File: src/rtl/fetch_unit.sv
// fetch_unit: PC register and req/ack instruction fetch for the single-cycle core.
// Optional fetch timeout with sticky FetchFault enabled by FETCH_TIMEOUT_EN.
module fetch_unit #(
    parameter logic [31:0] RESET_PC       = 32'h0000_0000,
    parameter int          TIMEOUT_CYCLES = 255,
    parameter int          CNT_W          = 8
) (
    input  logic        clk,
    input  logic        reset,
    input  logic        PCSrc,
    input  logic [31:0] Result,
    input  logic        Stall,
    output logic        IMemReq,
    output logic [31:0] IMemAddr,
    input  logic        IMemAck,
    input  logic [31:0] IMemRData,
    output logic [31:0] Instr,
    output logic        InstrValid,
    output logic [31:0] PC,
    output logic [31:0] PCPlus4,
    output logic [31:0] PCPlus8,
    output logic        FetchFault
);
    localparam logic [1:0] IDLE  = 2'd0;
    localparam logic [1:0] FETCH = 2'd1;
    localparam logic [1:0] EXEC  = 2'd2;

    logic [1:0]  state;
    logic [31:0] pc;
    logic        unused_ok;

    assign IMemReq    = state == FETCH;
    assign InstrValid = state == EXEC;
    assign IMemAddr   = pc;
    assign PC         = pc;
    assign PCPlus4    = pc + 32'd4;
    assign PCPlus8    = pc + 32'd8;

`ifdef FETCH_TIMEOUT_EN
    localparam logic [1:0]       FAULT = 2'd3;
    localparam logic [CNT_W-1:0] LAST  = CNT_W'(TIMEOUT_CYCLES - 1);
    logic [CNT_W-1:0] cnt;
    logic             timeout;
    logic             fault;

    assign timeout    = state == FETCH && !IMemAck && cnt == LAST;
    assign FetchFault = fault;
    assign unused_ok  = ^Result[1:0];

    // Counter is held at zero outside FETCH, so every fetch starts a fresh budget.
    always_ff @(posedge clk or posedge reset) begin
        if (reset) begin
            cnt   <= '0;
            fault <= 1'b0;
        end else begin
            cnt   <= (state == FETCH && !IMemAck && !timeout) ? cnt + 1'b1 : '0;
            fault <= fault | timeout;
        end
    end
`else
    assign FetchFault = 1'b0;
    assign unused_ok  = ^{Result[1:0], CNT_W'(TIMEOUT_CYCLES)};
`endif

    always_ff @(posedge clk or posedge reset) begin
        if (reset) begin
            state <= IDLE;
            pc    <= RESET_PC;
            Instr <= '0;
        end else begin
            case (state)
                IDLE: state <= FETCH;
                FETCH: begin
                    if (IMemAck) begin
                        Instr <= IMemRData;
                        state <= EXEC;
                    end
`ifdef FETCH_TIMEOUT_EN
                    else if (timeout) state <= FAULT;
`endif
                end
                EXEC: begin
                    if (!Stall) begin
                        pc    <= PCSrc ? {Result[31:2], 2'b00} : pc + 32'd4;
                        state <= FETCH;
                    end
                end
                default: state <= state;
            endcase
        end
    end
endmodule

File: config.mk
export PLATFORM = asap7
export DESIGN_NAME = fetch_unit
export DESIGN_NICKNAME = d
export VERILOG_FILES = /design/src/rtl/fetch_unit.sv
export SDC_FILE = /design/constraint.sdc
export NUM_CORES = 1
export LEC_CHECK = 0
export BUFFER_PORTS_ARGS = -buffer_cell BUFx3_ASAP7_75t_R
export CELL_PAD_IN_SITES_DETAIL_PLACEMENT = 1
export CELL_PAD_IN_SITES_GLOBAL_PLACEMENT = 1
export CORE_ASPECT_RATIO = 1.25
export CORE_MARGIN = 0.5
export CORE_UTILIZATION = 40
export CORNER = BC
export DETAILED_ROUTE_END_ITERATION = 8
export GPL_ROUTABILITY_DRIVEN = 0
export PLACE_DENSITY = 0.95
export SETUP_SLACK_MARGIN = 5.0
export SLEW_MARGIN = 20
export SYNTH_ARGS = -nofsm -noshare
export SYNTH_HDL_FRONTEND = slang
export SYNTH_SLANG_ARGS = --single-unit
File: constraint.sdc
# times in ps, capacitances in fF
create_clock -name clk -period 350 [get_ports clk]
set_input_delay 0 -clock clk [delete_from_list [all_inputs] [get_ports clk]]
set_output_delay 0 -clock clk [all_outputs]
set_load 10 [all_outputs]
==> results_dict.tcl, run 1 <==
set metrics [dict create \
    status "finished, violations left" \
    failed_checks "hold timing" \
    multi_input_area_sq_um 35.1 \
    rr_worst_depth 6 \
    grt_pass1_wl_mm 3.74 \
    cts_buffers 9 \
    whs_ps -2.65 \
    synth-seq-cells 64 \
    synth_comb_area_leader "compound AO/OA/AOI/OAI gates" \
    layout_common_cells "225 x BUFx3, 188 x BUFx2, 74 x INVx1, 64 x DFFASRHQNx1, 64 x TIEHIx1" \
    fp-row-count 54 \
    fin_crit_sh_pct 96.5 \
    power.internal_mw 1.33 \
    core_area_sq_um 171 \
    swShare_pct 54.2 \
    post-cts-setup-buffers 0 \
    synthAdderAreaFrac_pct 0 \
    chipHeight_um 15.7 \
    final_nets 1035 \
    p_leak_nw 62.1 \
    yosysWarnings 1 \
    dp_slack_ps 66.5 \
    p_per_area_mw_per_mm2 27700 \
    tns_ps 0 \
    antenna_cells 0 \
    finalHoldViolCount 11 \
    clockBufferDepth 2 \
    required_ps 350 \
    clock-sinks 64 \
    drtIter0Drc 129 \
    ant_nets 0 \
    rr_endpoint "IMemAddr[24]" \
    yosysTopAreaCell "DFFASRHQNx1" \
    wl_per_cell_um 2.29 \
    cts.htree.levels 3 \
    reg2reg_from "IMemAddr[3]" \
    slew_headroom_pct 26.9 \
    ys_types 33 \
    period_needed_ps 338 \
    r2r_setup_slack_ps 56 \
    seq_power_share_pct 19.5 \
    worst-path-buf-inv 2 \
    clkSlewWorstSetupHoldPaths_ps 17 \
    synth_top_area_share_pct 35.0 \
    rsz0062_at_grt "false" \
    area_growth_pct 50.9 \
    yosys.area_share.simple_pct 19.1 \
    syn_inst 557 \
    via_per_inst 6.67 \
    detailed_place_hpwl_mm 1.43 \
    ys_async_sr_fraction_pct 100 \
    cpLargestDelayFamily "simple AND/OR/NAND/NOR gates" \
    p_clk_share_pct 8.2 \
    clock.fmax_ghz 2.96 \
    initial_utilization_pct 40.6 \
    cts_tree "done" \
    final_common_cell "BUFx3" \
    portBuffers 220 \
    root_buffer "BUFx4" \
    clk_latency_ps 48 \
    drv_cap 0 \
    num-fill-cells 1410 \
    worst_setup_path_end_kind "primary output" \
    yosys-top-cells-area "DFFASRHQNx1 35%, BUFx2 8.9%, XNOR2x2 8.8%" \
    arrival_ps 338 \
    seq_area_frac_synth_pct 35.0 \
    fin_ws_ps 12.3 \
    path_class "reg -> out" \
    synth-compound-area-share_pct 22.0 \
    dr.pass1.iters 4 \
    crit_slowest_cell "DFFASRHQNx1" \
    setup_viol 0 \
    path_cells "OR4x1 > OR5x1 > BUFx6f > OR3x1 > NOR2x1 > XNOR2x2 > BUFx3" \
    synth_ff_type "DFFASRHQNx1" \
    route.detailed.drc 0 \
    dieArea_sq_um 201 \
    switchingPower_mw 1.57 \
    cp-start-kind "flip-flop" \
    drive_gt1_share_pct 58.5 \
    wirelength_mm 2.47 \
    syn_avg_cell_area_sq_um 0.124 \
    cpPeakStageDelay_ps 63 \
    grt_use_total_pct 14.9 \
    synth_xor_area_share_pct 9.51 \
    ir_drop_uv 7530 \
    seqCellArea_sq_um 24.3 \
    fin_skew_ps 3.21 \
    hold_class "in -> async" \
    num_vias 7186 \
    synth_area_sq_um 69.3 \
    grt_max_degree 65 \
    tightest_slew_ps 234 \
    gr-total-overflow 0 \
    utilization_pct 61.2 \
    cp_max_fo 14 \
    drv_slew 0 \
    pwr-share-comb_pct 72.4 \
    grt_pass1_vias 7014 \
    ios 232 \
    die_w_um 12.8 \
]
cells in the mapped netlist, types with 7 or more instances:
cell and number:
INVx1 75, OR3x1 37, AO21x1 47, OR4x1 20, DFFASRHQNx1 64, XNOR2x2 38
OAI22x1 7, OR2x2 11, AND2x2 27, OAI21x1 7, AO32x1 13, NOR2x1 15
OA21x2 50, NAND2x1 12, BUFx2 85
routing by layer:
layer	routed length, um	global-route usage (%)	vias up
M1	-	-	2560
M4	291	6.09	138
M3	1280	32.9	591
M5	93	3.62	0
M6	0	0	0
M2	797	29.5	3897
M7	0	0	-
stage by stage:
| stage | instances | area, sq um | total power, mW | hold WS [ps] |
|---|---|---|---|---|
| after floorplan | 628 | 72.4 | 2.09 | -4.23 |
| after global placement | 875 | 89.0 | 2.48 | 10.2 |
| after detailed placement | 875 | 89.0 | 2.50 | 10.6 |
| after CTS | 1069 | 104 | 2.85 | -0.0106 |
| after global routing | 1078 | 105 | 2.95 | 0.0133 |
| final | 1078 | 105 | 2.90 | -2.65 |
power by group through the flow:
stage	sequential (mW)	combinational [mW]	clock, mW
finish	0.564	2.10	0.236
global route	0.570	2.14	0.247
CTS	0.553	2.06	0.235
detailed placement	0.561	1.94	0
global placement	0.557	1.93	0
floorplan	0.508	1.58	0
how the worst max path moves through the flow:
| stage | start | to | slack (ps) | depth (start not counted) |
|---|---|---|---|---|
| after detailed placement | IMemAddr[12] | IMemAddr[24] | 66 | 6 |
| after global placement | IMemAddr[12] | IMemAddr[24] | 69 | 6 |
| after global routing | IMemAddr[3] | PCPlus4[24] | 5 | 7 |
| after CTS | IMemAddr[12] | PCPlus4[24] | 18 | 7 |
| after floorplan | IMemAddr[3] | PCPlus8[27] | 59 | 8 |
| final | IMemAddr[3] | PCPlus4[24] | 12 | 7 |
kinds of logic (layout without fill, tap and decap cells):
family                 Yosys count  after routing
AO/OA/AOI/OAI                  145            145
XOR/XNOR                        41             41
buffers and inverters          163            505
flip-flops                      64             64
other                            2             73
AND/OR/NAND/NOR                142            142
worst reg2reg max path, stage by stage, from the launching register on:
cell and delay [ps]:
DFFASRHQNx1 63, OR4x1 40, OR5x1 60, BUFx6f 31, OR3x1 35, OR5x1 34
OA211x2 26
state kept, by name, indices dropped and copies added (netlist names):
signal / count
IMemAddr: 30
Instr: 32
state: 2
area by class of cell:
type / count / area share (%)
clock buffer: 12 / 1.55
clock inverter: 3 / 0.251
inverter: 75 / 3.15
multi-input combinational: 328 / 33.6
sequential: 64 / 23.2
tap: 108 / 3.01
tie: 73 / 3.05
timing repair buffer: 415 / 32.2
repair_timing:
action	4_1_cts	5_1_grt
hold buffers	179	9
endpoints found under the hold margin	63	9
gates resized for setup	0	0
(Power assumes the default switching activity.)
==> run 2, diff against run 1 <==
--- a/config.mk
+++ b/config.mk
@@ -15,6 +15,7 @@
 export DETAILED_ROUTE_END_ITERATION = 8
 export GPL_ROUTABILITY_DRIVEN = 0
 export PLACE_DENSITY = 0.95
+export REMOVE_ABC_BUFFERS = 1
 export SETUP_SLACK_MARGIN = 5.0
 export SLEW_MARGIN = 20
 export SYNTH_ARGS = -nofsm -noshare
==> results_dict.tcl, run 2 (synthesized netlist as in run 1, its figures left out) <==
set metrics [dict create \
    fin_skew_ps 3.53 \
    die_w_um 12.8 \
    worst-path-buf-inv 2 \
    chipHeight_um 15.7 \
    final_nets 1028 \
    wl_per_cell_um 2.38 \
    wirelength_mm 2.55 \
    clock.fmax_ghz 3.01 \
    utilization_pct 60.8 \
    p_clk_share_pct 7.6 \
    slew_headroom_pct 25.6 \
    cts_tree "done" \
    cts_buffers 9 \
    grt_max_degree 65 \
    fin_ws_ps 17.6 \
    reg2reg_from "IMemAddr[3]" \
    path_class "reg -> out" \
    num_vias 7109 \
    wl_m4_um 229 \
    route.detailed.drc 0 \
    p_leak_nw 61.5 \
    portBuffers 220 \
    tns_ps 0 \
    path_cells "OR4x2 > OR5x1 > BUFx3 > OR3x1 > NOR2x1 > XNOR2x2 > BUFx3" \
    clock-sinks 64 \
    gr-total-overflow 0 \
    switchingPower_mw 1.57 \
    fin_crit_sh_pct 95.0 \
    total_power_mw 2.88 \
    cp_max_fo 11 \
    detailed_place_hpwl_mm 1.47 \
    top_register "Instr" \
    core_area_sq_um 171 \
    status "completed" \
    largest_reg_flops 32 \
    clkSlewWorstSetupHoldPaths_ps 17 \
    drtIter0Drc 164 \
    ios 232 \
    via_per_inst 6.64 \
    hold_class "in -> reg" \
    ir_drop_uv 8650 \
    dp_slack_ps 64.1 \
    power.internal_mw 1.31 \
    cts.htree.levels 3 \
    p_per_area_mw_per_mm2 27800 \
    grt_pass1_wl_mm 3.68 \
    wl_m3_mm 1.38 \
    crit_slowest_cell "DFFASRHQNx1" \
    swShare_pct 54.4 \
    antenna_cells 0 \
    clk_latency_ps 48 \
    final_common_cell "BUFx3" \
    seq_power_share_pct 19.5 \
    tightest_slew_ps 238 \
    drive_gt1_share_pct 58.3 \
    layout_common_cells "226 x BUFx3, 182 x BUFx2, 74 x INVx1, 64 x DFFASRHQNx1, 64 x TIEHIx1" \
    worst_setup_path_end_kind "primary output" \
    root_buffer "BUFx4" \
    grt_pass1_vias 6931 \
    wl_m2_um 844 \
    dr.pass1.iters 4 \
    dieArea_sq_um 201 \
    fp-row-count 54 \
    period_needed_ps 332 \
    clockBufferDepth 2 \
    grt_use_total_pct 14.6 \
    rsz0062_at_grt "false" \
    whs_ps 1.70 \
    required_ps 350 \
    setup_viol 0 \
    finalHoldViolCount 0 \
    arrival_ps 332 \
    initial_utilization_pct 40.6 \
    drv_slew 0 \
    area_growth_pct 49.8 \
    critPathMostFrequentCell "BUFx3" \
    cpPeakStageDelay_ps 63 \
    startpoint "IMemAddr[3]" \
    cpLargestDelayFamily "simple AND/OR/NAND/NOR gates" \
    pwr-share-comb_pct 72.9 \
    post-cts-setup-buffers 0 \
    ant_nets 0 \
    min_from "IMemRData[16]" \
    cp-start-kind "flip-flop" \
    drv_cap 0 \
]
-- run 2: what timing repair did --
item	in CTS	in global routing
setup endpoints to repair	0	1
hold endpoints to repair	63	12
hold buffers	171	10
resized for setup	0	1
-- run 2: through the flow --
stage / area, sq um / std cells
after floorplan: 65.8 / 540
after global placement: 88.9 / 875
after detailed placement: 88.9 / 875
after CTS: 103 / 1061
after global routing: 104 / 1071
final: 104 / 1071
-- run 2: layout make-up --
cell class	instances	area (sq um)
Inverter	75	3.30
Tap cell	108	3.15
Fill cell	1395	67.0
Clock inverter	2	0.146
Sequential cell	64	24.3
Tie cell	73	3.19
Clock buffer	13	1.57
Timing Repair Buffer	408	33.1
Multi-Input combinational cell	328	35.1
-- run 2: worst reg2reg max path, delay by kind of cell, from the launching register on --
kind,cells,stage delay [ps]
DFF,1,63
AOI/OAI and AO/OA,2,23
buffers and inverters,3,63
and+or+nand+nor,3,126
-- run 2: final timing paths --
check / endpoint / slack (ps) / cells past startpoint
worst max register to register: IMemAddr[20] / 62 / 8
max in group asynchronous: IMemAddr[22] / 288 / 3
worst max-delay path: PCPlus4[24] / 18 / 7
min in group asynchronous: Instr[5] / 6 / 3
worst min-delay path: Instr[16] / 2 / 5
worst min register to register: IMemAddr[11] / 56 / 1
-- run 2: power groups by stage --
stage / Clock [mW] / Combinational [mW] / Sequential (mW)
final: 0.219 / 2.10 / 0.561
after floorplan: 0 / 1.43 / 0.566
after CTS: 0.215 / 2.07 / 0.553
after detailed placement: 0 / 1.94 / 0.560
after global placement: 0 / 1.93 / 0.557
after global routing: 0.229 / 2.14 / 0.570
-- run 2: metal layers --
| layer | part of all wire, % | track usage [%] | vias to the layer above |
|---|---|---|---|
| M7 | 0.039 | 0 | - |
| M6 | 0.039 | 0 | 2 |
| M5 | 3.7 | 3.90 | 4 |
| M4 | 9.0 | 3.39 | 127 |
| M3 | 54 | 33.4 | 564 |
| M2 | 33 | 29.7 | 3866 |
| M1 | - | - | 2546 |
==> run 3, diff against run 2 <==
==> constraint.sdc (replaced) <==
# times in ps, capacitances in fF
create_clock -name clk -period 350 [get_ports clk]
set_input_delay 105 -clock clk [delete_from_list [all_inputs] [get_ports clk]]
set_output_delay 105 -clock clk [all_outputs]
set_load 10 [all_outputs]
==> results_dict.tcl, run 3 (synthesized netlist as in run 1, its figures left out) <==
set metrics [dict create \
    path_cells "OR4x1 > OR5x1 > OR3x2 > BUFx6f > OR3x1 > AOI21x1 > BUFx6f" \
    final_nets 910 \
    tightest_slew_ps 156 \
    hold_class "reg -> reg" \
    final_common_cell "BUFx3" \
    gr-total-overflow 0 \
    dieArea_sq_um 201 \
    status "finished, violations left" \
    layout_common_cells "229 x BUFx3, 74 x INVx1, 64 x DFFASRHQNx1, 64 x TIEHIx1, 57 x BUFx6f" \
    fin_ws_ps -28.6 \
    num-fill-cells 1317 \
    root_buffer "BUFx4" \
    initial_utilization_pct 40.6 \
    drv_slew 0 \
    clock.fmax_ghz 2.64 \
    p_per_area_mw_per_mm2 28500 \
    startpoint "IMemAddr[11]" \
    pwr-share-comb_pct 75.8 \
    cp_max_fo 5 \
    gr-usage-m2_pct 27.0 \
    drv_cap 0 \
    antenna_cells 0 \
    area_growth_pct 45.1 \
    cpPeakStageDelay_ps 46 \
    wl_per_cell_um 2.27 \
    tns_ps -721 \
    switchingPower_mw 1.55 \
    detailed_place_hpwl_mm 1.51 \
    wl_m4_um 212 \
    chipHeight_um 15.7 \
    rsz0062_at_grt "true" \
    grt_pass1_wl_mm 3.19 \
    core_area_sq_um 171 \
    drtIter0Drc 118 \
    top_register "Instr" \
    largest_reg_flops 32 \
    drive_gt1_share_pct 54.0 \
    fp-row-count 54 \
    p_clk_share_pct 6.6 \
    ir_drop_uv 7640 \
    cts_hold_buffers 0 \
    min_from "IMemAddr[20]" \
    grt_max_degree 65 \
    cts.htree.levels 3 \
    rr_endpoint "IMemAddr[24]" \
    clockBufferDepth 2 \
    required_ps 245 \
    cts_tree "done" \
    route.detailed.drc 0 \
    failed_checks "setup timing" \
    finalHoldViolCount 0 \
    seq_power_share_pct 17.6 \
    grt_pass1_vias 6144 \
    min_path_cells 2 \
    clock-sinks 64 \
    worst_setup_path_end_kind "primary output" \
    setup_viol 42 \
    arrival_ps 274 \
    dr.pass1.iters 4 \
    endpoint "PCPlus8[22]" \
    die_w_um 12.8 \
    rr_worst_depth 7 \
    clk_latency_ps 47 \
    reg2reg_from "IMemAddr[11]" \
    m3_usage_pct 27.2 \
    wl_m3_mm 1.11 \
    period_needed_ps 379 \
    power.internal_mw 1.32 \
    ant_nets 0 \
    portBuffers 220 \
    via_per_inst 6.66 \
    grt_use_total_pct 12.6 \
    clkSlewWorstSetupHoldPaths_ps 18 \
    p_leak_nw 67.4 \
    ios 232 \
    critPathMostFrequentCell "BUFx6f" \
    gr-max-usage-layer "M3" \
    whs_ps 55.8 \
    m4_usage_pct 3.63 \
    r2r_setup_slack_ps 104 \
    cts_buffers 9 \
    crit_slowest_cell "DFFASRHQNx1" \
    fin_skew_ps 3.01 \
    fin_crit_sh_pct 108 \
    cp-start-kind "flip-flop" \
    swShare_pct 54.1 \
    wl_m2_um 774 \
    wirelength_mm 2.17 \
    num_vias 6351 \
    slew_headroom_pct 51.3 \
    path_class "reg -> out" \
]
==> run 3: cell types whose count changed in the layout (fill, tap and decap cells not counted), sizes merged <==
| cell | previous run | this run |
|---|---|---|
| INV | 77 | 81 |
| BUF | 421 | 300 |
==> run 3: area by class of cell <==
| cell class | instances | area, sq um | area share [%] |
|---|---|---|---|
| multi-input combinational | 328 | 36.1 | 35.9 |
| timing repair buffer | 290 | 29.1 | 28.9 |
| sequential | 64 | 24.3 | 24.1 |
| inverter | 75 | 3.30 | 3.28 |
| tie | 73 | 3.19 | 3.17 |
| tap | 108 | 3.15 | 3.13 |
| clock buffer | 10 | 0.991 | 0.986 |
| clock inverter | 6 | 0.525 | 0.522 |
==> run 3: worst min-delay path by stage <==
stage	endpoint	slack, ps
4_1_cts	IMemAddr[11]	55
3_3_place_gp	IMemAddr[11]	53
3_5_place_dp	IMemAddr[11]	54
6_report	IMemAddr[20]	56
2_1_floorplan	IMemAddr[16]	51
5_1_grt	Instr[0]	59
==> run 3: power groups by stage <==
stage | combinational, mW | clock [mW] | sequential, mW
final | 2.17 | 0.191 | 0.504
after global routing | 2.21 | 0.201 | 0.510
after CTS | 2.12 | 0.191 | 0.506
after detailed placement | 2.03 | 0 | 0.513
after global placement | 2.02 | 0 | 0.509
after floorplan | 1.43 | 0 | 0.566
==> run 3: worst max-delay path: cells and delay by family (launching register included) <==
family | cells | cell delay [ps]
buffers and inverters | 2 | 35
and+or+nand+nor | 4 | 131
AOI/OAI and AO/OA | 1 | 12
DFF | 1 | 46
==> run 3: routing by layer <==
layer | share of wire [%] | up-vias
M1 | - | 2310
M4 | 9.8 | 111
M5 | 3.4 | 0
M3 | 51 | 485
M2 | 36 | 3445
M6 | 0 | 0
M7 | 0 | -
==> run 3: what timing repair did <==
item | CTS | global route
endpoints found under the hold margin | 0 | 0
gates resized for setup | 106 | 25
setup buffers | 13 | 19
endpoints found under the setup margin | 42 | 48
pin swaps | 25 | 15
gates cloned | 2 | 0
==> run 3: through the flow <==
stage / setup slack, ps / cells / total power, mW / utilization, % / area, sq um
final: -28.6 / 954 / 2.87 / 58.9 / 101
after global routing: -36.9 / 954 / 2.92 / 58.9 / 101
after detailed placement: 14.4 / 904 / 2.55 / 53.6 / 91.6
after floorplan: -88.5 / 540 / 2.00 / - / 65.8
after CTS: -27.8 / 935 / 2.82 / 57.3 / 97.9
after global placement: 15.3 / 904 / 2.53 / 53.6 / 91.6
